--- config.mk ---
export PLATFORM = asap7
export DESIGN_NAME = seg7_scan_ctrl_flat
export DESIGN_NICKNAME = d
export VERILOG_FILES = /design/src/rtl/seg7_pkg.sv /design/src/rtl/seg7_scan_ctrl_if.sv /design/src/rtl/seg7_hex_decode.sv /design/src/rtl/seg7_scan_ctrl.sv /design/src/flat_wrapper.sv
export SDC_FILE = /design/constraint.sdc
export NUM_CORES = 1
export LEC_CHECK = 0
export ABC_CLOCK_PERIOD_IN_PS = 655
export BUFFER_PORTS_ARGS = -buffer_cell BUFx2_ASAP7_75t_R
export CORE_MARGIN = 1
export CORE_UTILIZATION = 30
export CORNER = TC
export DETAILED_ROUTE_END_ITERATION = 6
export PLACE_DENSITY = 0.53
export SYNTH_ARGS = -nofsm -noshare
export SYNTH_HDL_FRONTEND = slang
export SYNTH_HIERARCHICAL = 1
export SYNTH_MINIMUM_KEEP_SIZE = 0
export SYNTH_SLANG_ARGS = --single-unit
--- constraint.sdc ---
# times in ps, capacitances in fF
create_clock -name clock -period 655 [get_ports clock]
set_input_delay 65.5 -clock clock [delete_from_list [all_inputs] [get_ports clock]]
set_output_delay 65.5 -clock clock [all_outputs]
set_load 1 [all_outputs]
--- src/rtl/seg7_pkg.sv ---
// Shared constants, decode table and types for the seven-segment scan controller.
package seg7_pkg;

  localparam int unsigned NUM_DIGITS = 4;
  localparam int unsigned IDX_W      = $clog2(NUM_DIGITS);
  localparam int unsigned SEG_W      = 7;

  localparam logic [SEG_W-1:0]      SEG_OFF = 7'h7F;
  localparam logic [NUM_DIGITS-1:0] AN_OFF  = 4'b1111;

  // Active-low {g,f,e,d,c,b,a} pattern for each hex nibble 0..F.
  localparam logic [SEG_W-1:0] HEX_SEG [16] = '{
    7'b1000000, 7'b1111001, 7'b0100100, 7'b0110000,
    7'b0011001, 7'b0010010, 7'b0000010, 7'b1111000,
    7'b0000000, 7'b0010000, 7'b0001000, 7'b0000011,
    7'b1000110, 7'b0100001, 7'b0000110, 7'b0001110
  };

  // One complete display image: four nibbles, decimal points and enables.
  typedef struct packed {
    logic [4*NUM_DIGITS-1:0] value;
    logic [NUM_DIGITS-1:0]   dp;
    logic [NUM_DIGITS-1:0]   en;
  } disp_t;

  // Phase inside a digit slot.
  typedef enum logic {
    PH_BLANK = 1'b0,
    PH_DRIVE = 1'b1
  } phase_t;

endpackage

--- src/rtl/seg7_scan_ctrl_if.sv ---
// Display request/pin bundle between user logic (master) and the scan controller (slave).
interface seg7_scan_ctrl_if;

  logic [15:0] value;
  logic [3:0]  dp_in;
  logic [3:0]  en;
  logic        load;
  logic [6:0]  seg;
  logic        dp;
  logic [3:0]  an;
  logic        frame_tick;

  modport master (
    output value, dp_in, en, load,
    input  seg, dp, an, frame_tick
  );

  modport slave (
    input  value, dp_in, en, load,
    output seg, dp, an, frame_tick
  );

endinterface

--- src/rtl/seg7_hex_decode.sv ---
// Combinational hex nibble to active-low seven-segment decoder.
module seg7_hex_decode
  import seg7_pkg::*;
(
  input  logic [3:0]       nibble,
  output logic [SEG_W-1:0] seg_c
);

  // Table lookup.
  always_comb begin
    seg_c = HEX_SEG[nibble];
  end

endmodule

--- src/rtl/seg7_scan_ctrl.sv ---
// Four-digit time-multiplexed seven-segment scanner with double-buffered display image.
module seg7_scan_ctrl
  import seg7_pkg::*;
#(
  parameter int unsigned CLK_DIV = 50000,
  parameter int unsigned BLANK   = 1000
) (
  input  logic             clock,
  input  logic             reset,
  seg7_scan_ctrl_if.slave  bus
);

  localparam int unsigned CW = $clog2(CLK_DIV);

  logic [CW-1:0]    cnt_q, cnt_nxt;
  logic [IDX_W-1:0] idx_q, idx_nxt;
  disp_t            pend_q, pend_nxt;
  logic             pend_vld_q, pend_vld_nxt;
  disp_t            shadow_q, shadow_nxt;
  disp_t            ld;
  logic             slot_end, frame_end;

  logic [SEG_W-1:0]      seg_q, seg_nxt;
  logic                  dp_q, dp_nxt;
  logic [NUM_DIGITS-1:0] an_q, an_nxt;
  logic                  tick_q, tick_nxt;
  logic [3:0]            nibble;
  logic [SEG_W-1:0]      dec_seg;
  phase_t                phase;

  // Slot counter, digit index and pending/shadow buffer update.
  always_comb begin
    cnt_nxt      = cnt_q + CW'(1);
    idx_nxt      = idx_q;
    pend_nxt     = pend_q;
    pend_vld_nxt = pend_vld_q;
    shadow_nxt   = shadow_q;
    ld           = '{value: bus.value, dp: bus.dp_in, en: bus.en};
    slot_end     = (cnt_q == CW'(CLK_DIV - 1));
    frame_end    = slot_end && (idx_q == IDX_W'(NUM_DIGITS - 1));

    if (slot_end) begin
      cnt_nxt = '0;
      idx_nxt = idx_q + IDX_W'(1);
    end

    // A load coinciding with the frame edge skips the pending stage entirely.
    if (frame_end) begin
      if (bus.load) begin
        shadow_nxt = ld;
      end else if (pend_vld_q) begin
        shadow_nxt = pend_q;
      end
      pend_vld_nxt = 1'b0;
    end else if (bus.load) begin
      pend_nxt     = ld;
      pend_vld_nxt = 1'b1;
    end
  end

  assign nibble = shadow_nxt.value[{idx_nxt, 2'b00} +: 4];

  seg7_hex_decode u_dec (
    .nibble (nibble),
    .seg_c  (dec_seg)
  );

  // Pin values for the upcoming cycle, so registered outputs align with cnt/idx.
  always_comb begin
    seg_nxt  = SEG_OFF;
    dp_nxt   = 1'b1;
    an_nxt   = AN_OFF;
    phase    = (cnt_nxt < CW'(BLANK)) ? PH_BLANK : PH_DRIVE;
    tick_nxt = (idx_nxt == IDX_W'(NUM_DIGITS - 1)) && (cnt_nxt == CW'(CLK_DIV - 1));

    if (phase == PH_DRIVE && shadow_nxt.en[idx_nxt]) begin
      an_nxt  = ~(4'b0001 << idx_nxt);
      seg_nxt = dec_seg;
      dp_nxt  = ~shadow_nxt.dp[idx_nxt];
    end
  end

  // State and output registers.
  always_ff @(posedge clock or posedge reset) begin
    if (reset) begin
      cnt_q      <= '0;
      idx_q      <= '0;
      pend_q     <= '0;
      pend_vld_q <= 1'b0;
      shadow_q   <= '0;
      seg_q      <= SEG_OFF;
      dp_q       <= 1'b1;
      an_q       <= AN_OFF;
      tick_q     <= 1'b0;
    end else begin
      cnt_q      <= cnt_nxt;
      idx_q      <= idx_nxt;
      pend_q     <= pend_nxt;
      pend_vld_q <= pend_vld_nxt;
      shadow_q   <= shadow_nxt;
      seg_q      <= seg_nxt;
      dp_q       <= dp_nxt;
      an_q       <= an_nxt;
      tick_q     <= tick_nxt;
    end
  end

  assign bus.seg        = seg_q;
  assign bus.dp         = dp_q;
  assign bus.an         = an_q;
  assign bus.frame_tick = tick_q;

endmodule

--- src/flat_wrapper.sv ---
// flat-port wrapper written by rule: the top's interface ports become plain ports
module seg7_scan_ctrl_flat import seg7_pkg::*;
#(
  parameter int unsigned CLK_DIV = 50000,
  parameter int unsigned BLANK   = 1000
)
  (clock, reset, bus_value, bus_dp_in, bus_en, bus_load, bus_seg, bus_dp, bus_an, bus_frame_tick);
  seg7_scan_ctrl_if bus_i ();
  input  logic clock;
  input  logic reset;
  input wire logic [$bits(bus_i.value)-1:0] bus_value;
  input wire logic [$bits(bus_i.dp_in)-1:0] bus_dp_in;
  input wire logic [$bits(bus_i.en)-1:0] bus_en;
  input wire logic [$bits(bus_i.load)-1:0] bus_load;
  output wire logic [$bits(bus_i.seg)-1:0] bus_seg;
  output wire logic [$bits(bus_i.dp)-1:0] bus_dp;
  output wire logic [$bits(bus_i.an)-1:0] bus_an;
  output wire logic [$bits(bus_i.frame_tick)-1:0] bus_frame_tick;
  assign bus_i.value = bus_value;
  assign bus_i.dp_in = bus_dp_in;
  assign bus_i.en = bus_en;
  assign bus_i.load = bus_load;
  assign bus_seg = bus_i.seg;
  assign bus_dp = bus_i.dp;
  assign bus_an = bus_i.an;
  assign bus_frame_tick = bus_i.frame_tick;
  seg7_scan_ctrl #(.CLK_DIV(CLK_DIV), .BLANK(BLANK)) u_core (.clock(clock), .reset(reset), .bus(bus_i));
endmodule
--- asap7_excerpts/config.mk ---
# Some lines of asap7/config.mk
# The design's config.mk overrides what is set with ?=.
export DONT_USE_CELLS          = *x1p*_ASAP7* *xp*_ASAP7*
export DONT_USE_CELLS          += SDF* ICG*
export MIN_ROUTING_LAYER       ?= M2
export MIN_CLK_ROUTING_LAYER   ?= M4
export MAX_ROUTING_LAYER       ?= M7
--- asap7_excerpts/tech.lef ---
# Some lines of asap7/lef/asap7_tech_1x_201209.lef
LAYER M1
  TYPE ROUTING ;
  DIRECTION VERTICAL ;
  PITCH 0.036 ;
  WIDTH 0.018 ;
END M1
LAYER M2
  TYPE ROUTING ;
  DIRECTION HORIZONTAL ;
  WIDTH 0.018 ;
  PITCH 0.045 0.036 ;
END M2
LAYER M3
  TYPE ROUTING ;
  DIRECTION VERTICAL ;
  PITCH 0.036 ;
  WIDTH 0.018 ;
END M3
LAYER M4
  TYPE ROUTING ;
  DIRECTION HORIZONTAL ;
  PITCH 0.048 ;
  WIDTH 0.024 ;
END M4
LAYER M5
  TYPE ROUTING ;
  DIRECTION VERTICAL ;
  PITCH 0.048 ;
  WIDTH 0.024 ;
END M5
LAYER M6
  TYPE ROUTING ;
  DIRECTION HORIZONTAL ;
  PITCH 0.064 ;
  WIDTH 0.032 ;
END M6
LAYER M7
  TYPE ROUTING ;
  DIRECTION VERTICAL ;
  PITCH 0.064 ;
  WIDTH 0.032 ;
  TYPE ROUTING ;
  DIRECTION VERTICAL ;
END M7
# Some lines of asap7/lef/asap7sc7p5t_28_R_1x_220121a.lef
SITE asap7sc7p5t
  CLASS CORE ;
  SIZE 0.054 BY 0.270 ;
END asap7sc7p5t
--- asap7_excerpts/setRC.tcl ---
# Some lines of asap7/setRC.tcl
# kohm/um and fF/um, for estimates until the routed wires are extracted.
set_layer_rc -layer M2 -resistance 4.62311E-02 -capacitance 1.84542E-01
set_layer_rc -layer M3 -resistance 3.63251E-02 -capacitance 1.53955E-01
set_layer_rc -layer M4 -resistance 2.03083E-02 -capacitance 1.89434E-01
set_layer_rc -layer M5 -resistance 1.93005E-02 -capacitance 1.71593E-01
set_layer_rc -layer M6 -resistance 1.18619E-02 -capacitance 1.76146E-01
set_layer_rc -layer M7 -resistance 1.25311E-02 -capacitance 1.47030E-01
set_wire_rc -signal -resistance 3.23151E-02 -capacitance 1.73323E-01
set_wire_rc -clock -resistance 5.13971E-02 -capacitance 1.44549E-01
--- asap7_excerpts/cells.lib ---
/* An excerpt, not the whole library; the values are those that the flow read. Cells: for some kinds
   of gate, the type with the most instances after synthesis of run 1. Some cells of the worst setup
   path after synthesis of run 1 are included. Delay tables are given for some arcs of that path,
   cut to the rows and columns near its slews and loads. Where several tables fit an arc's edges,
   the slowest sets its delay; tables that set no delay on this path are left out. All files have
   the units and conditions of the first. Everything else is left out. */
/* asap7/lib/NLDM/asap7sc7p5t_AO_RVT_TT_nldm_211120.lib.gz */
library (asap7sc7p5t_AO_RVT_TT_nldm_211120) {
  delay_model : table_lookup;
  capacitive_load_unit (1,ff);
  leakage_power_unit : "1pW";
  time_unit : "1ps";
  voltage_unit : "1V";
  nom_temperature : 25;
  nom_voltage : 0.7;
  operating_conditions (PVT_0P7V_25C) {
    process : 1;
    temperature : 25;
    voltage : 0.7;
  }
  lu_table_template (delay_template_7x7_x1) {
    variable_1 : input_net_transition;
    variable_2 : total_output_net_capacitance;
  }
  cell (AO21x1_ASAP7_75t_R) {
    area : 0.08748;
    leakage_power () {
      value : 121.333;
    }
    pin (Y) {
      direction : output;
      function : "(A1 * A2) + (B)";
      max_capacitance : 46.08;
    }
    pin (A1) {
      direction : input;
      capacitance : 0.556025;
    }
    pin (A2) {
      direction : input;
      capacitance : 0.57002;
    }
    pin (B) {
      direction : input;
      capacitance : 0.570737;
    }
  }
  cell (AO221x1_ASAP7_75t_R) {
    area : 0.1458;
    pin (Y) {
      direction : output;
      function : "(A1 * A2) + (B1 * B2) + (C)";
      max_capacitance : 46.08;
      timing () {
        related_pin : "A2";
        timing_sense : positive_unate;
        timing_type : combinational;
        when : "(A1 * B1 * !B2 * !C)";
        cell_rise (delay_template_7x7_x1) {
          index_1 ("10, 20, 40");
          index_2 ("5.76, 11.52");
          values ( \
            "49.2247, 72.206", \
            "51.4997, 74.4856", \
            "56.1199, 79.1293" \
          );
        }
      }
    }
    pin (A1) {
      direction : input;
      capacitance : 0.47191;
    }
    pin (A2) {
      direction : input;
      capacitance : 0.437606;
    }
    pin (B1) {
      direction : input;
      capacitance : 0.517836;
    }
    pin (B2) {
      direction : input;
      capacitance : 0.484954;
    }
    pin (C) {
      direction : input;
      capacitance : 0.481658;
    }
  }
}
/* asap7/lib/NLDM/asap7sc7p5t_INVBUF_RVT_TT_nldm_220122.lib.gz */
library (asap7sc7p5t_INVBUF_RVT_TT_nldm_211120) {
  lu_table_template (delay_template_7x7_x1) {
    variable_1 : input_net_transition;
    variable_2 : total_output_net_capacitance;
  }
  cell (INVx1_ASAP7_75t_R) {
    area : 0.04374;
    leakage_power () {
      value : 51.1588;
    }
    pin (Y) {
      direction : output;
      function : "!A";
      max_capacitance : 46.08;
    }
    pin (A) {
      direction : input;
      capacitance : 0.619928;
    }
  }
  cell (INVx4_ASAP7_75t_R) {
    area : 0.08748;
    pin (Y) {
      direction : output;
      function : "!A";
      max_capacitance : 184.32;
      timing () {
        related_pin : "A";
        timing_sense : negative_unate;
        timing_type : combinational;
        cell_fall (delay_template_7x7_x1) {
          index_1 ("40, 80");
          index_2 ("2.88, 5.76, 11.52");
          values ( \
            "12.6876, 17.405, 24.3913", \
            "16.5167, 23.0462, 32.7445" \
          );
        }
      }
    }
    pin (A) {
      direction : input;
      capacitance : 2.33645;
    }
  }
}
/* asap7/lib/NLDM/asap7sc7p5t_OA_RVT_TT_nldm_211120.lib.gz */
library (asap7sc7p5t_OA_RVT_TT_nldm_211120) {
  cell (OA21x2_ASAP7_75t_R) {
    area : 0.10206;
    leakage_power () {
      value : 177.822;
    }
    pin (Y) {
      direction : output;
      function : "(A1 * B) + (A2 * B)";
      max_capacitance : 92.16;
    }
    pin (A1) {
      direction : input;
      capacitance : 0.554684;
    }
    pin (A2) {
      direction : input;
      capacitance : 0.584891;
    }
    pin (B) {
      direction : input;
      capacitance : 0.572654;
    }
  }
}
/* asap7/lib/NLDM/asap7sc7p5t_SEQ_RVT_TT_nldm_220123.lib */
library (asap7sc7p5t_SEQ_RVT_TT_nldm_220123) {
  cell (DFFASRHQNx1_ASAP7_75t_R) {
    area : 0.37908;
    leakage_power () {
      value : 288.555;
    }
    pin (QN) {
      direction : output;
      function : "IQN";
      max_capacitance : 46.08;
    }
    pin (CLK) {
      direction : input;
      capacitance : 0.462899;
    }
    pin (D) {
      direction : input;
      capacitance : 0.561679;
    }
    pin (RESETN) {
      direction : input;
      capacitance : 0.73979;
    }
    pin (SETN) {
      direction : input;
      capacitance : 1.07945;
    }
    ff (IQN,IQNN) {
      clear : "!SETN";
      clocked_on : "CLK";
      next_state : "!D";
      preset : "!RESETN";
    }
  }
}
/* asap7/lib/NLDM/asap7sc7p5t_SIMPLE_RVT_TT_nldm_211120.lib.gz */
library (asap7sc7p5t_SIMPLE_RVT_TT_nldm_211120) {
  lu_table_template (delay_template_7x7_x1) {
    variable_1 : input_net_transition;
    variable_2 : total_output_net_capacitance;
  }
  cell (AND2x2_ASAP7_75t_R) {
    area : 0.08748;
    pin (Y) {
      direction : output;
      function : "(A * B)";
      max_capacitance : 92.16;
      timing () {
        related_pin : "A";
        timing_sense : positive_unate;
        timing_type : combinational;
        cell_rise (delay_template_7x7_x1) {
          index_1 ("10, 20, 40");
          index_2 ("1.44, 2.88, 5.76");
          values ( \
            "20.8447, 24.452, 30.7625", \
            "23.1758, 26.7769, 33.0713", \
            "27.0086, 30.6699, 37.0588" \
          );
        }
      }
    }
    pin (A) {
      direction : input;
      capacitance : 0.483326;
    }
    pin (B) {
      direction : input;
      capacitance : 0.526322;
    }
  }
  cell (NAND2x1_ASAP7_75t_R) {
    area : 0.08748;
    leakage_power () {
      value : 91.2355;
    }
    pin (Y) {
      direction : output;
      function : "(!A) + (!B)";
      max_capacitance : 46.08;
    }
    pin (A) {
      direction : input;
      capacitance : 0.990183;
    }
    pin (B) {
      direction : input;
      capacitance : 0.990331;
    }
  }
  cell (NOR3x2_ASAP7_75t_R) {
    area : 0.2916;
    pin (Y) {
      direction : output;
      function : "(!A * !B * !C)";
      max_capacitance : 92.16;
      timing () {
        related_pin : "A";
        timing_sense : negative_unate;
        timing_type : combinational;
        cell_rise (delay_template_7x7_x1) {
          index_1 ("20, 40");
          index_2 ("2.88, 5.76, 11.52");
          values ( \
            "16.7221, 22.5964, 34.2082", \
            "20.843, 28.2476, 40.1291" \
          );
        }
      }
    }
    pin (A) {
      direction : input;
      capacitance : 2.66285;
    }
    pin (B) {
      direction : input;
      capacitance : 2.60414;
    }
    pin (C) {
      direction : input;
      capacitance : 2.40228;
    }
  }
  cell (OR4x2_ASAP7_75t_R) {
    area : 0.11664;
    pin (Y) {
      direction : output;
      function : "(A) + (B) + (C) + (D)";
      max_capacitance : 92.16;
      timing () {
        related_pin : "D";
        timing_sense : positive_unate;
        timing_type : combinational;
        cell_fall (delay_template_7x7_x1) {
          index_1 ("40, 80");
          index_2 ("5.76, 11.52");
          values ( \
            "63.8221, 75.8434", \
            "69.6292, 81.6375" \
          );
        }
      }
    }
    pin (A) {
      direction : input;
      capacitance : 0.594252;
    }
    pin (B) {
      direction : input;
      capacitance : 0.551577;
    }
    pin (C) {
      direction : input;
      capacitance : 0.548324;
    }
    pin (D) {
      direction : input;
      capacitance : 0.565738;
    }
  }
}
### Word level (Yosys, flattened, before mapping)

Memories as Yosys holds them, arrays and structs flattened.
Cells that the tools add are included.

| cells by class | value |
|---|---|
| $add $sub $neg | 2 |
| shifts and indexed selects | 2 |
| magnitude comparators | 3 |
| equality and inequality tests | 4 |
| mux-type cells | 17 |
| reductions and logical operators | 5 |
| bitwise operators | 4 |

Operators by type and width:

| operator | count |
|---|---|
| $mux 24 | 3 |
| $eq 16x16->1 const B | 2 |
| $mux 7 | 3 |
| $add 16x1->16 const B | 1 |
| $lt 16x10->1 const B | 1 |
| $mux 16 | 1 |
| $shiftx 16x5->4 | 1 |
| $mux 1 | 6 |
| $ge 5x5->1 const B | 1 |
| $not 4->5 | 1 |
| $bmux 1 s2 | 2 |
| $eq 2x2->1 const B | 2 |
| $mux 4 | 1 |
| $not 4->4 | 1 |
| $shl 1x2->4 const A | 1 |
| $logic_and 1x1->1 | 3 |
| $lt 2x3->1 const B | 1 |
| $add 2x1->2 const B | 1 |
| $mux 2 | 1 |
| $not 1->1 | 2 |
| $reduce_and 2->1 | 1 |
| $reduce_bool 2->1 | 1 |

| word-level totals | value |
|---|---|
| bits of input ports | 27 |
| memories kept | 1 |
| logic and storage cells | 51 |
| register bits | 80 |
| output and inout port bits | 13 |
| ROM bits | 112 |

Memories:

| name | depth | bits a word | read ports | clocked after Yosys merged registers in | wr ports | line | source |
|---|---|---|---|---|---|---|---|
| (name not given) | 16 | 7 | 1 | 0 | 0 | seg7_hex_decode.sv:11 | `seg_c = HEX_SEG[nibble];` |

### Depth between registers and ports, before layout

Gate-level depths: netlist of run 1.

| depth | value |
|---|---|
| depth after elaboration | 9 |
| mapped depth | 15 |
| depth with buffers taken out | 12 |

### Cells and area by module

Netlist of run 1, hierarchy kept.

Modules (own cells, without submodules):

| module | times used | cells each | sequential area each (µm²) | area each (µm²) |
|---|---|---|---|---|
| seg7_scan_ctrl | 1 | 400 | 30.326 | 60.959 |
| seg7_hex_decode | 1 | 32 | 0.000 | 3.149 |

### Worst setup path after synthesis of run 1

OpenSTA, ideal clock, no wires.

| timing | value |
|---|---|
| path type | reg-to-reg |
| start | register u_core.cnt_q[3] |
| end | register u_core.seg_q[0], in the netlist u_core/bus.seg[0] |
| path slack | 177.1 ps |
| arrival | 469.2 ps |
| buffers on the path | 1 |
| setup time | 8.7 ps |
| period minus slack after synthesis | 477.9 ps |
| stages on the path, launching flop included | 14 |
| required time | 646.3 ps |
| path through | DFFASRHQNx1 OR4x2 NOR3x2 AND3x4 AND2x2 BUFx2 OA211x2 AO21x1 AO221x1 INVx4 AND2x4 AO32x1 AO21x2 OR3x2 |

RTL lines:

| what | line | source |
|---|---|---|
| start, declared | seg7_scan_ctrl.sv:15 | `logic [CW-1:0] cnt_q, cnt_nxt;` |
| start signal, assigned | seg7_scan_ctrl.sv:96 | `cnt_q <= cnt_nxt;` |
| end signal, assigned | seg7_scan_ctrl.sv:101 | `seg_q <= seg_nxt;` |
| end, declared | seg7_scan_ctrl.sv:23 | `logic [SEG_W-1:0] seg_q, seg_nxt;` |

### The excerpt's cells in the synthesized netlist of run 1

Cells by type:

| library cell | count | total area (µm²) |
|---|---|---|
| DFFASRHQNx1 | 80 | 30.326 |
| NAND2x1 | 54 | 4.724 |
| INVx1 | 48 | 2.100 |
| OA21x2 | 32 | 3.266 |
| AO21x1 | 21 | 1.837 |
| AND2x2 | 13 | 1.137 |
| AO221x1 | 5 | 0.729 |
| NOR3x2 | 1 | 0.292 |
| OR4x2 | 1 | 0.117 |
| INVx4 | 1 | 0.087 |
| other types (37) | 176 | 19.493 |
| total | 432 | 64.108 |

### Slew, load and delay along the worst setup path after synthesis of run 1

OpenSTA, ideal clock, no wires.

| launch | value |
|---|---|
| path type | reg-to-reg |
| launch clock arrival | 0.0 ps |

Arc by arc:

| library cell | pins | transitions | slew at the input (ps) | fanout | output load (fF) | arc delay (ps) | arrival at the output (ps) |
|---|---|---|---|---|---|---|---|
| DFFASRHQNx1 | CLK -> QN | rise -> fall | 0.0 | 6 | 4.22 | 71.7 | 71.7 |
| OR4x2 | D -> Y | fall -> fall | 46.7 | 5 | 6.77 | 66.9 | 138.6 |
| NOR3x2 | A -> Y | fall -> rise | 36.1 | 2 | 3.37 | 21.2 | 159.9 |
| AND3x4 | C -> Y | rise -> rise | 28.9 | 7 | 4.41 | 34.9 | 194.8 |
| AND2x2 | A -> Y | rise -> rise | 18.5 | 3 | 1.32 | 22.5 | 217.3 |
| BUFx2 | A -> Y | rise -> rise | 11.7 | 10 | 4.32 | 25.8 | 243.1 |
| OA211x2 | B -> Y | rise -> rise | 22.8 | 1 | 0.56 | 28.7 | 271.9 |
| AO21x1 | B -> Y | rise -> rise | 10.7 | 2 | 1.00 | 16.9 | 288.8 |
| AO221x1 | A2 -> Y | rise -> rise | 13.7 | 8 | 6.53 | 53.1 | 341.9 |
| INVx4 | A -> Y | rise -> fall | 62.1 | 5 | 4.17 | 17.4 | 359.3 |
| AND2x4 | A -> Y | fall -> fall | 19.8 | 3 | 2.05 | 23.8 | 383.1 |
| AO32x1 | A3 -> Y | fall -> fall | 9.4 | 1 | 0.57 | 30.4 | 413.5 |
| AO21x2 | B -> Y | fall -> fall | 11.0 | 1 | 0.59 | 24.8 | 438.3 |
| OR3x2 | A -> Y | fall -> fall | 8.6 | 1 | 0.56 | 30.9 | 469.2 |

| at the end point | value |
|---|---|
| arrival | 469.2 ps |
| required time | 646.3 ps |
| path slack | 177.1 ps |

==> impl_metrics.yaml, run 1 <==
floorplanning:
  coreArea_sq_um: 208.6
  io_pins: 40
  initial_core_util_pct: 30.73
  die_y_um: 16.62
  die_x_um: 16.62
  die-area_sq_um: 276.2
  num_rows: 53
yosys:
  synth-warning-count: 34
  syn_avg_cell_area_sq_um: 0.1484
  synth_ff_type: "DFFASRHQNx1"
  synthCells: 432
  synth.distinct_cells: 47
  yosysSeqAreaShare_pct: 47.30
  netlist_area_sq_um: 64.11
  ys_async_sr_fraction_pct: 100.0
  ys_seq_elements: 80
critical_path:
  criticalPathCategory: "reg2reg"
  start_kind: "register"
  crit_path_end_kind: "register"
  critPathLaunch: "u_core/idx_q[1]$_DFF_PP0_"
  cp_max_fo: 21
  crit_arrival_ps: 619
  cp.required_ps: 715
  r2r_cells: 13
  r2r-start: "u_core/idx_q[1]$_DFF_PP0_"
power:
  comb_power_share_pct: 10.6
  sw_frac_of_total_pct: 29.64
  p_sw_uw: 69.18
  clkPwrFrac_pct: 40.4
  cellLeakagePower_uw: 0.05488
  p_int_uw: 164.1
  ir_drop_mv: 0.8981
  p_per_area_nw_per_um2: 3166
  seq_power_share_pct: 49.0
finish:
  layout-drive-gt1-share_pct: 28.70
  fin_cells: 653
  multi_input_area_sq_um: 29.64
  syn_to_final_growth_pct: 14.99
  layout_common_cells: "DFFASRHQNx1 (80), TIEHIx1 (80), NAND2x1 (54)"
  diodes: 0
  postLayoutCoreUtil_pct: 35.33
  fillers: 997
  seq_area_sq_um: 30.33
  final_nets: 569
clock_tree:
  cts.reportedPaths.clkPinSlew_ps: 26
  cts_tree: "done"
  post_cts_resized: 0
  clkSinkCount: 80
  post-cts-setup-buffers: 0
  cts-hold-fix-buffers: 0
  cts_root_buf: "BUFx4"
  htree_levels: 3
  cts_max_path_buffers: 2
  insertion_delay_ps: 65
  numCtsBuffers: 9
placement:
  dp_worst_setup_slack_ps: 104.2
  numPortBuffers: 39
  dpl.hpwl_um: 908.2
  gp_congestion: 0.5494
  placedCellCount: 637
routing:
  drc_errors: 0
  routedLengthm2_um: 499
  wl_um: 1237
  drtIter0Drc: 115
  wl_m4_um: 72
  wl_m3_um: 619
  firstDrtPassIters: 4
  drt-vias-per-instance: 6.446
  post_drt_wl_per_cell_um: 1.894
  num_vias: 4209
  antenna_left: 0
sta:
  fin_skew_ps: 4.446
  hold_violations: 0
  relSlewSlack_pct: 30.26
  period_share_pct: 85.36
  finalWorstSetupSlack_ps: 95.88
  setup_viol: 0
  max_freq_ghz: 1.789
  worst_pin_slew_ps: 223.2
  tns_ps: 0
  rsz0062_at_grt: "no"
  period_needed_ps: 559.1
  timing.final.max_slew_violations: 0
run:
  maxCapViolations: 0
grt:
  grt_overflow: 0
  grt_pass1_vias: 3937
  track_usage_pct: 5.564
  grt_max_degree: 49
  grt_pass1_wl_um: 2000
min_path:
  hold_path_class: "in2reg"
  worstHoldStart: "bus_value[2]"
  hold_depth: 2
outcome:
  outcome: "completed"
[worst max-delay path, stage by stage (launching register included)]
cell,delay (ps)
DFFASRHQNx1,58
BUFx3,32
NOR2x1,38
OAI21x1,32
INVx1,48
NAND2x1,82
AOI21x1,33
AO32x1,32
AO221x1,50
INVx1,26
AND2x2,29
AO32x1,31
AO21x2,26
OR3x2,31
[worst paths after layout]
kind	end	slack (ps)
max	u_core/bus.seg[0]$_DFF_PP1_	96
min	u_core/pend_q[10]$_DFFE_PP0P_	21
max reg2reg	u_core/bus.seg[0]$_DFF_PP1_	96
min reg2reg	u_core/shadow_q[15]$_DFF_PP0_	55
max in group asynchronous	u_core/pend_q[1]$_DFFE_PP0P_	483
min in group asynchronous	u_core/pend_q[15]$_DFFE_PP0P_	47
[layer usage]
metal / up-vias / share of wire [%] / global-route usage (%)
M7: - / 0 / 0
M6: 0 / 0 / 0
M5: 0 / 3.8 / 2.403
M4: 38 / 5.8 / 1.266
M3: 172 / 50 / 11.03
M2: 2376 / 40 / 12.54
M1: 1623 / - / -
[synth_stat cells (10+ instances only)]
library cell,count,area [sq um]
AOI21x1,10,1.166
INVx1,48,2.100
NAND2x1,54,4.724
NOR2x1,14,1.225
OA21x2,32,3.266
AND3x1,19,1.662
AND2x2,13,1.137
OR3x1,12,1.050
OA211x2,13,1.516
AO21x1,21,1.837
OR3x2,11,1.123
OAI21x1,19,2.216
DFFASRHQNx1,80,30.33
BUFx2,16,1.166
[power by group through the flow]
stage | clock network, uW | registers (uW) | logic (uW)
after CTS | 96.9 | 114 | 24.8
after global routing | 101 | 115 | 26.4
final | 94.3 | 114 | 24.7
after floorplan | 0 | 118 | 19.2
after global placement | 0 | 118 | 24.6
after detailed placement | 0 | 118 | 24.6
[stage by stage]
step	power (uW)	cell area, sq um	hold slack [ps]
global placement	142.2	71.94	56.13
floorplan	136.9	67.56	53.34
CTS	236.0	73.72	18.09
detailed placement	142.4	71.94	55.50
finish	233.4	73.72	21.45
global route	241.9	73.72	15.71
[flip-flops by register name, indices dropped and copies added (netlist names)]
name / flops
u_core/cnt_q: 16
u_core/bus.seg: 7
u_core/bus.frame_tick: 1
u_core/bus.an: 4
u_core/pend_q: 24
u_core/pend_vld_q: 1
u_core/bus.dp: 1
u_core/idx_q: 2
u_core/shadow_q: 24
[kinds of logic (layout without fill, tap and decap cells)]
family / Yosys count / count (layout) / synth area share [%]
DFF: 80 / 80 / 47.30
AOI/OAI and AO/OA: 120 / 120 / 21.20
adders and majority gates: 1 / 1 / 0.2047
and+or+nand+nor: 148 / 148 / 22.31
xor gates and xnor gates: 10 / 10 / 2.502
buffers and inverters: 72 / 108 / 6.413
other: 1 / 80 / 0.06823
[area by class of cell]
type	instances	share of cell area, %
Clock inverter	4	0.4153
Tap cell	106	4.193
Timing Repair Buffer	42	4.213
Sequential cell	80	41.14
Clock buffer	12	1.998
Tie cell	80	4.747
Multi-Input combinational cell	279	40.21
Inverter	50	3.085
(Power assumes the default switching activity.)
==> inputs of run 2 (changes only) <==
--- a/config.mk
+++ b/config.mk
@@ -7,7 +7,7 @@
 export LEC_CHECK = 0
 export ABC_CLOCK_PERIOD_IN_PS = 655
 export BUFFER_PORTS_ARGS = -buffer_cell BUFx2_ASAP7_75t_R
-export CORE_MARGIN = 1
+export CORE_MARGIN = 1.2
 export CORE_UTILIZATION = 30
 export CORNER = TC
 export DETAILED_ROUTE_END_ITERATION = 6
==> run 2 against run 1 <==
  * Core utilization grew 0.21 points
  * Register-to-register slack got worse by 5 ps
  * Final area rose by 0.22%
  * Clock skew up 0.099 ps
  * Power about the same
  * Final cell count unchanged
  * Critical endpoint is now u_core/bus.seg[6]$_DFF_PP1_
  * Highest routed layer unchanged
==> impl_metrics.yaml, run 2 (synthesis results as in run 1) <==
routing:
  wl_um: 1249
  wl_m3_um: 595
  wl_m4_um: 86
  drtIter0Drc: 95
  drc_errors: 0
  drt-vias-per-instance: 6.519
  antenna_left: 0
  routedLengthm2_um: 524
  post_drt_wl_per_cell_um: 1.913
  firstDrtPassIters: 4
  num_vias: 4257
outcome:
  outcome: "completed"
critical_path:
  cp_max_fo: 21
  cp-endpoint: "u_core/bus.seg[6]$_DFF_PP1_"
  criticalPathCategory: "reg2reg"
  cp.required_ps: 703
  r2r_cells: 13
  critPathLaunch: "u_core/idx_q[1]$_DFF_PP0_"
  r2r-start: "u_core/idx_q[1]$_DFF_PP0_"
  start_kind: "register"
  r2r_slack_ps: 91
  r2r-end: "u_core/bus.seg[6]$_DFF_PP1_"
  crit_path_end_kind: "register"
  crit_arrival_ps: 612
grt:
  grt_pass1_wl_um: 2014
  grt.m2_usage_pct: 12.87
  track_usage_pct: 5.423
  grt_overflow: 0
  grt_use_m4_pct: 1.215
  grt_max_degree: 49
  gr-usage-m3_pct: 10.34
  grt_pass1_vias: 3891
  top_usage_layer: "M2"
floorplanning:
  die_y_um: 17.02
  initial_core_util_pct: 30.84
  die_x_um: 17.02
  die-area_sq_um: 289.6
  coreArea_sq_um: 207.9
  num_rows: 53
  io_pins: 40
min_path:
  hold_path_class: "in2reg"
  worstHoldStart: "bus_value[2]"
placement:
  numPortBuffers: 39
  gp_congestion: 0.5507
  placedCellCount: 637
  dpl.hpwl_um: 926.7
clock_tree:
  cts.reportedPaths.clkPinSlew_ps: 28
  post-cts-setup-buffers: 0
  cts_max_path_buffers: 2
  clkSinkCount: 80
  post_cts_resized: 0
  cts-hold-fix-buffers: 0
  htree_levels: 3
  cts_tree: "done"
  numCtsBuffers: 9
  cts_root_buf: "BUFx4"
  insertion_delay_ps: 66
sta:
  fin_skew_ps: 4.545
  hold_violations: 0
  finalHoldWorstSlack_ps: 19.97
  period_share_pct: 86.05
  max_freq_ghz: 1.774
  worst_pin_slew_ps: 249.3
  setup_viol: 0
  period_needed_ps: 563.6
  tns_ps: 0
  rsz0062_at_grt: "no"
  relSlewSlack_pct: 22.09
  timing.final.max_slew_violations: 0
power:
  p_per_area_nw_per_um2: 3162
  cellLeakagePower_uw: 0.05480
  ir_drop_mv: 0.8481
finish:
  syn_to_final_growth_pct: 15.24
  layout-drive-gt1-share_pct: 28.70
  fin_cells: 653
  final_nets: 569
  postLayoutCoreUtil_pct: 35.54
  layout_common_cells: "DFFASRHQNx1 (80), TIEHIx1 (80), NAND2x1 (54)"
  largestRegisters: "u_core/pend_q x24, u_core/shadow_q x24, u_core/cnt_q x16"
  diodes: 0
run:
  maxCapViolations: 0
run 2: worst max-delay path: stages, from the launching register on:
cell	delay, ps
DFFASRHQNx1	58
BUFx3	32
NOR2x1	37
OAI21x1	26
INVx1	42
NAND2x1	100
AOI21x1	30
AO32x1	38
AO221x1	58
INVx1	29
AND3x1	37
AO21x1	20
AO21x1	18
OR3x1	15
run 2: through the flow:
step | setup WS (ps) | power [uW] | instance area [sq um]
after floorplan | 177.1 | 136.9 | 67.56
after global placement | 117.7 | 142.2 | 71.94
after detailed placement | 99.48 | 142.5 | 71.94
after CTS | 95.15 | 235.8 | 73.88
after global routing | 68.48 | 241.8 | 73.88
final | 91.37 | 233.6 | 73.88
run 2: how the worst min path moves through the flow:
stage,to,slack (ps),cells past startpoint
global route,u_core/pend_q[9]$_DFFE_PP0P_,14,2
global placement,u_core/shadow_q[16]$_DFF_PP0_,56,1
floorplan,u_core/shadow_q[16]$_DFF_PP0_,53,1
CTS,u_core/pend_q[10]$_DFFE_PP0P_,17,2
detailed placement,u_core/shadow_q[18]$_DFF_PP0_,55,1
finish,u_core/pend_q[10]$_DFFE_PP0P_,20,2
run 2: power breakdown:
group / total [uW] / switching (uW) / internal, uW / leakage, uW
clock network: 94.6 / 55.5 / 39.1 / 0.00210
logic: 24.7 / 15.3 / 9.44 / 0.0384
registers: 114 / 3.39 / 111 / 0.0142
total: 234 / 74.1 / 159 / 0.0548
run 2: final cells by class:
cell class	count	area, sq um
tie cells	80	3.499
fillers	1019	134.0
inverters	50	2.274
clock buffers	11	1.268
clock inverters	5	0.6707
flip-flops and latches	80	30.33
well taps	106	3.091
multi-input cells	279	29.64
repair buffers	42	3.106
run 2: metal layers:
| layer | up-vias | share of wire [%] |
|---|---|---|
| M1 | 1623 | - |
| M6 | 0 | 0 |
| M5 | 0 | 3.4 |
| M4 | 36 | 6.9 |
| M2 | 2403 | 42 |
| M7 | - | 0 |
| M3 | 195 | 48 |
==> inputs of run 3 (changes only) <==
--- a/config.mk
+++ b/config.mk
@@ -12,6 +12,7 @@
 export CORNER = TC
 export DETAILED_ROUTE_END_ITERATION = 6
 export PLACE_DENSITY = 0.53
+export RECOVER_POWER = 50
 export SYNTH_ARGS = -nofsm -noshare
 export SYNTH_HDL_FRONTEND = slang
 export SYNTH_HIERARCHICAL = 1
==> run 3 against run 2 <==
  * The flow now finishes with violations (capacitance limit, slew limit)
  * Power is essentially flat
  * Register-to-register slack is essentially flat
  * Clock skew is essentially flat
  * Core utilization is essentially flat
  * Combinational power is essentially flat
  * Worst hold slack is essentially flat
  * Die area is the same
==> impl_metrics.yaml, run 3 (synthesis results as in run 1) <==
grt:
  grt_max_degree: 49
  grt_pass1_vias: 3891
  track_usage_pct: 5.423
  grt_overflow: 0
  grt_pass1_wl_um: 2014
placement:
  dp_worst_setup_slack_ps: 99.48
  dpl.hpwl_um: 926.7
  gp_congestion: 0.5507
  numPortBuffers: 39
power:
  cellLeakagePower_uw: 0.05468
  p_per_area_nw_per_um2: 3164
  ir_drop_mv: 0.8485
sta:
  period_needed_ps: 563.6
  finalWorstSetupSlack_ps: 91.37
  worst_pin_slew_ps: 460.4
  relSlewSlack_pct: -43.89
  timing.final.max_slew_violations: 48
  period_share_pct: 86.05
  hold_violations: 0
  rsz0062_at_grt: "no"
  fin_skew_ps: 4.545
  setup_viol: 0
  max_freq_ghz: 1.774
  tns_ps: 0
  finalHoldWorstSlack_ps: 19.97
routing:
  wl_um: 1250
  drtIter0Drc: 95
  drc_errors: 0
  drt-vias-per-instance: 6.527
  post_drt_wl_per_cell_um: 1.914
  wl_m3_um: 595
  wl_m4_um: 86
  num_vias: 4262
  routedLengthm2_um: 524
  firstDrtPassIters: 4
  antenna_left: 0
outcome:
  violations: "capacitance limit, slew limit"
  outcome: "finished, violations left"
clock_tree:
  cts.reportedPaths.clkPinSlew_ps: 28
  clkSinkCount: 80
  htree_levels: 3
  cts_max_path_buffers: 2
  post_cts_resized: 0
  cts_root_buf: "BUFx4"
  post-cts-setup-buffers: 0
  cts_tree: "done"
  numCtsBuffers: 9
  cts-hold-fix-buffers: 0
  insertion_delay_ps: 66
min_path:
  hold_depth: 2
  worstHoldStart: "bus_value[2]"
  hold_path_class: "in2reg"
  whs_endpoint: "u_core/pend_q[10]$_DFFE_PP0P_"
critical_path:
  crit_path_end_kind: "register"
  cp_max_fo: 21
  criticalPathCategory: "reg2reg"
  crit_arrival_ps: 612
  start_kind: "register"
  r2r-start: "u_core/idx_q[1]$_DFF_PP0_"
  crit_chain: "BUFx3 > NOR2x1 > OAI21x1 > INVx1 > NAND2x1 > AOI21x1 > AO32x1 > AO221x1 > INVx1 > AND3x1 > AO21x1 > AO21x1 > OR3x1"
  cp.required_ps: 703
  crit_slowest_cell: "NAND2x1"
  cpPeakStageDelay_ps: 100
  r2r_slack_ps: 91
  r2r-end: "u_core/bus.seg[6]$_DFF_PP1_"
  r2r_cells: 13
finish:
  seq_area_sq_um: 30.33
  diodes: 0
  syn_to_final_growth_pct: 15.17
  multi_input_area_sq_um: 29.63
  largestRegisters: "u_core/pend_q x24, u_core/shadow_q x24, u_core/cnt_q x16"
  layout-drive-gt1-share_pct: 28.34
  layout_common_cells: "DFFASRHQNx1 (80), TIEHIx1 (80), NAND2x1 (54)"
  final_nets: 569
  fillers: 1019
floorplanning:
  die_x_um: 17.02
  num_rows: 53
  coreArea_sq_um: 207.9
  initial_core_util_pct: 30.84
  die-area_sq_um: 289.6
  die_y_um: 17.02
  io_pins: 40
run:
  maxCapViolations: 1
## run 3: changes by cell type in the layout (fill, tap and decap cells not counted)
| cell | before | now |
|---|---|---|
| BUFx2 | 39 | 40 |
| BUFx3 | 3 | 2 |
| INVx1 | 46 | 47 |
| INVx2 | 3 | 2 |
| OR3x1 | 12 | 13 |
| OR3x2 | 11 | 10 |
## run 3: power breakdown
| part | switching (uW) | leakage [uW] | total (uW) | internal (uW) |
|---|---|---|---|---|
| Sequential | 3.39 | 0.0142 | 114 | 111 |
| Combinational | 15.2 | 0.0383 | 24.7 | 9.40 |
| Clock | 55.5 | 0.00210 | 94.6 | 39.1 |
| Total | 74.1 | 0.0547 | 234 | 159 |
## run 3: through the flow
step                instances  util, %  cell area, sq um  total power [uW]
floorplan                 511        -             67.56             136.9
global placement          637    34.61             71.94             142.2
detailed placement        637    34.61             71.94             142.5
CTS                       653    35.54             73.88             235.8
global route              653    35.52             73.83             241.9
finish                    653    35.52             73.83             233.6
## run 3: cell type report
| cell class | count | share of cell area, % |
|---|---|---|
| Multi-Input combinational cell | 279 | 40.13 |
| Tie cell | 80 | 4.739 |
| Clock buffer | 11 | 1.718 |
| Sequential cell | 80 | 41.07 |
| Inverter | 50 | 3.061 |
| Clock inverter | 5 | 0.9084 |
| Tap cell | 106 | 4.186 |
| Timing Repair Buffer | 42 | 4.186 |
## run 3: how the worst max path moves through the flow
stage	slack, ps	to	startpoint
after floorplan	177	u_core/bus.seg[0]$_DFF_PP1_	u_core/cnt_q[3]$_DFF_PP0_
after global placement	118	u_core/bus.seg[6]$_DFF_PP1_	u_core/idx_q[1]$_DFF_PP0_
after detailed placement	99	u_core/bus.seg[0]$_DFF_PP1_	u_core/idx_q[1]$_DFF_PP0_
after CTS	95	u_core/bus.seg[6]$_DFF_PP1_	u_core/idx_q[1]$_DFF_PP0_
after global routing	68	u_core/bus.seg[6]$_DFF_PP1_	u_core/idx_q[1]$_DFF_PP0_
final	91	u_core/bus.seg[6]$_DFF_PP1_	u_core/idx_q[1]$_DFF_PP0_
## run 3: layer usage
metal | global-route usage [%] | vias to the layer above | part of all wire [%]
M7 | 0 | - | 0
M6 | 0 | 0 | 0
M5 | 2.195 | 0 | 3.4
M4 | 1.215 | 36 | 6.9
M3 | 10.34 | 197 | 48
M2 | 12.87 | 2406 | 42
M1 | - | 1623 | -
## run 3: worst max-delay path, delay by kind of cell, from the launching register on
family          cells  cell delay (ps)
simple gates        4              188
buf+inv             3              103
flops               1               58
compound gates      6              190
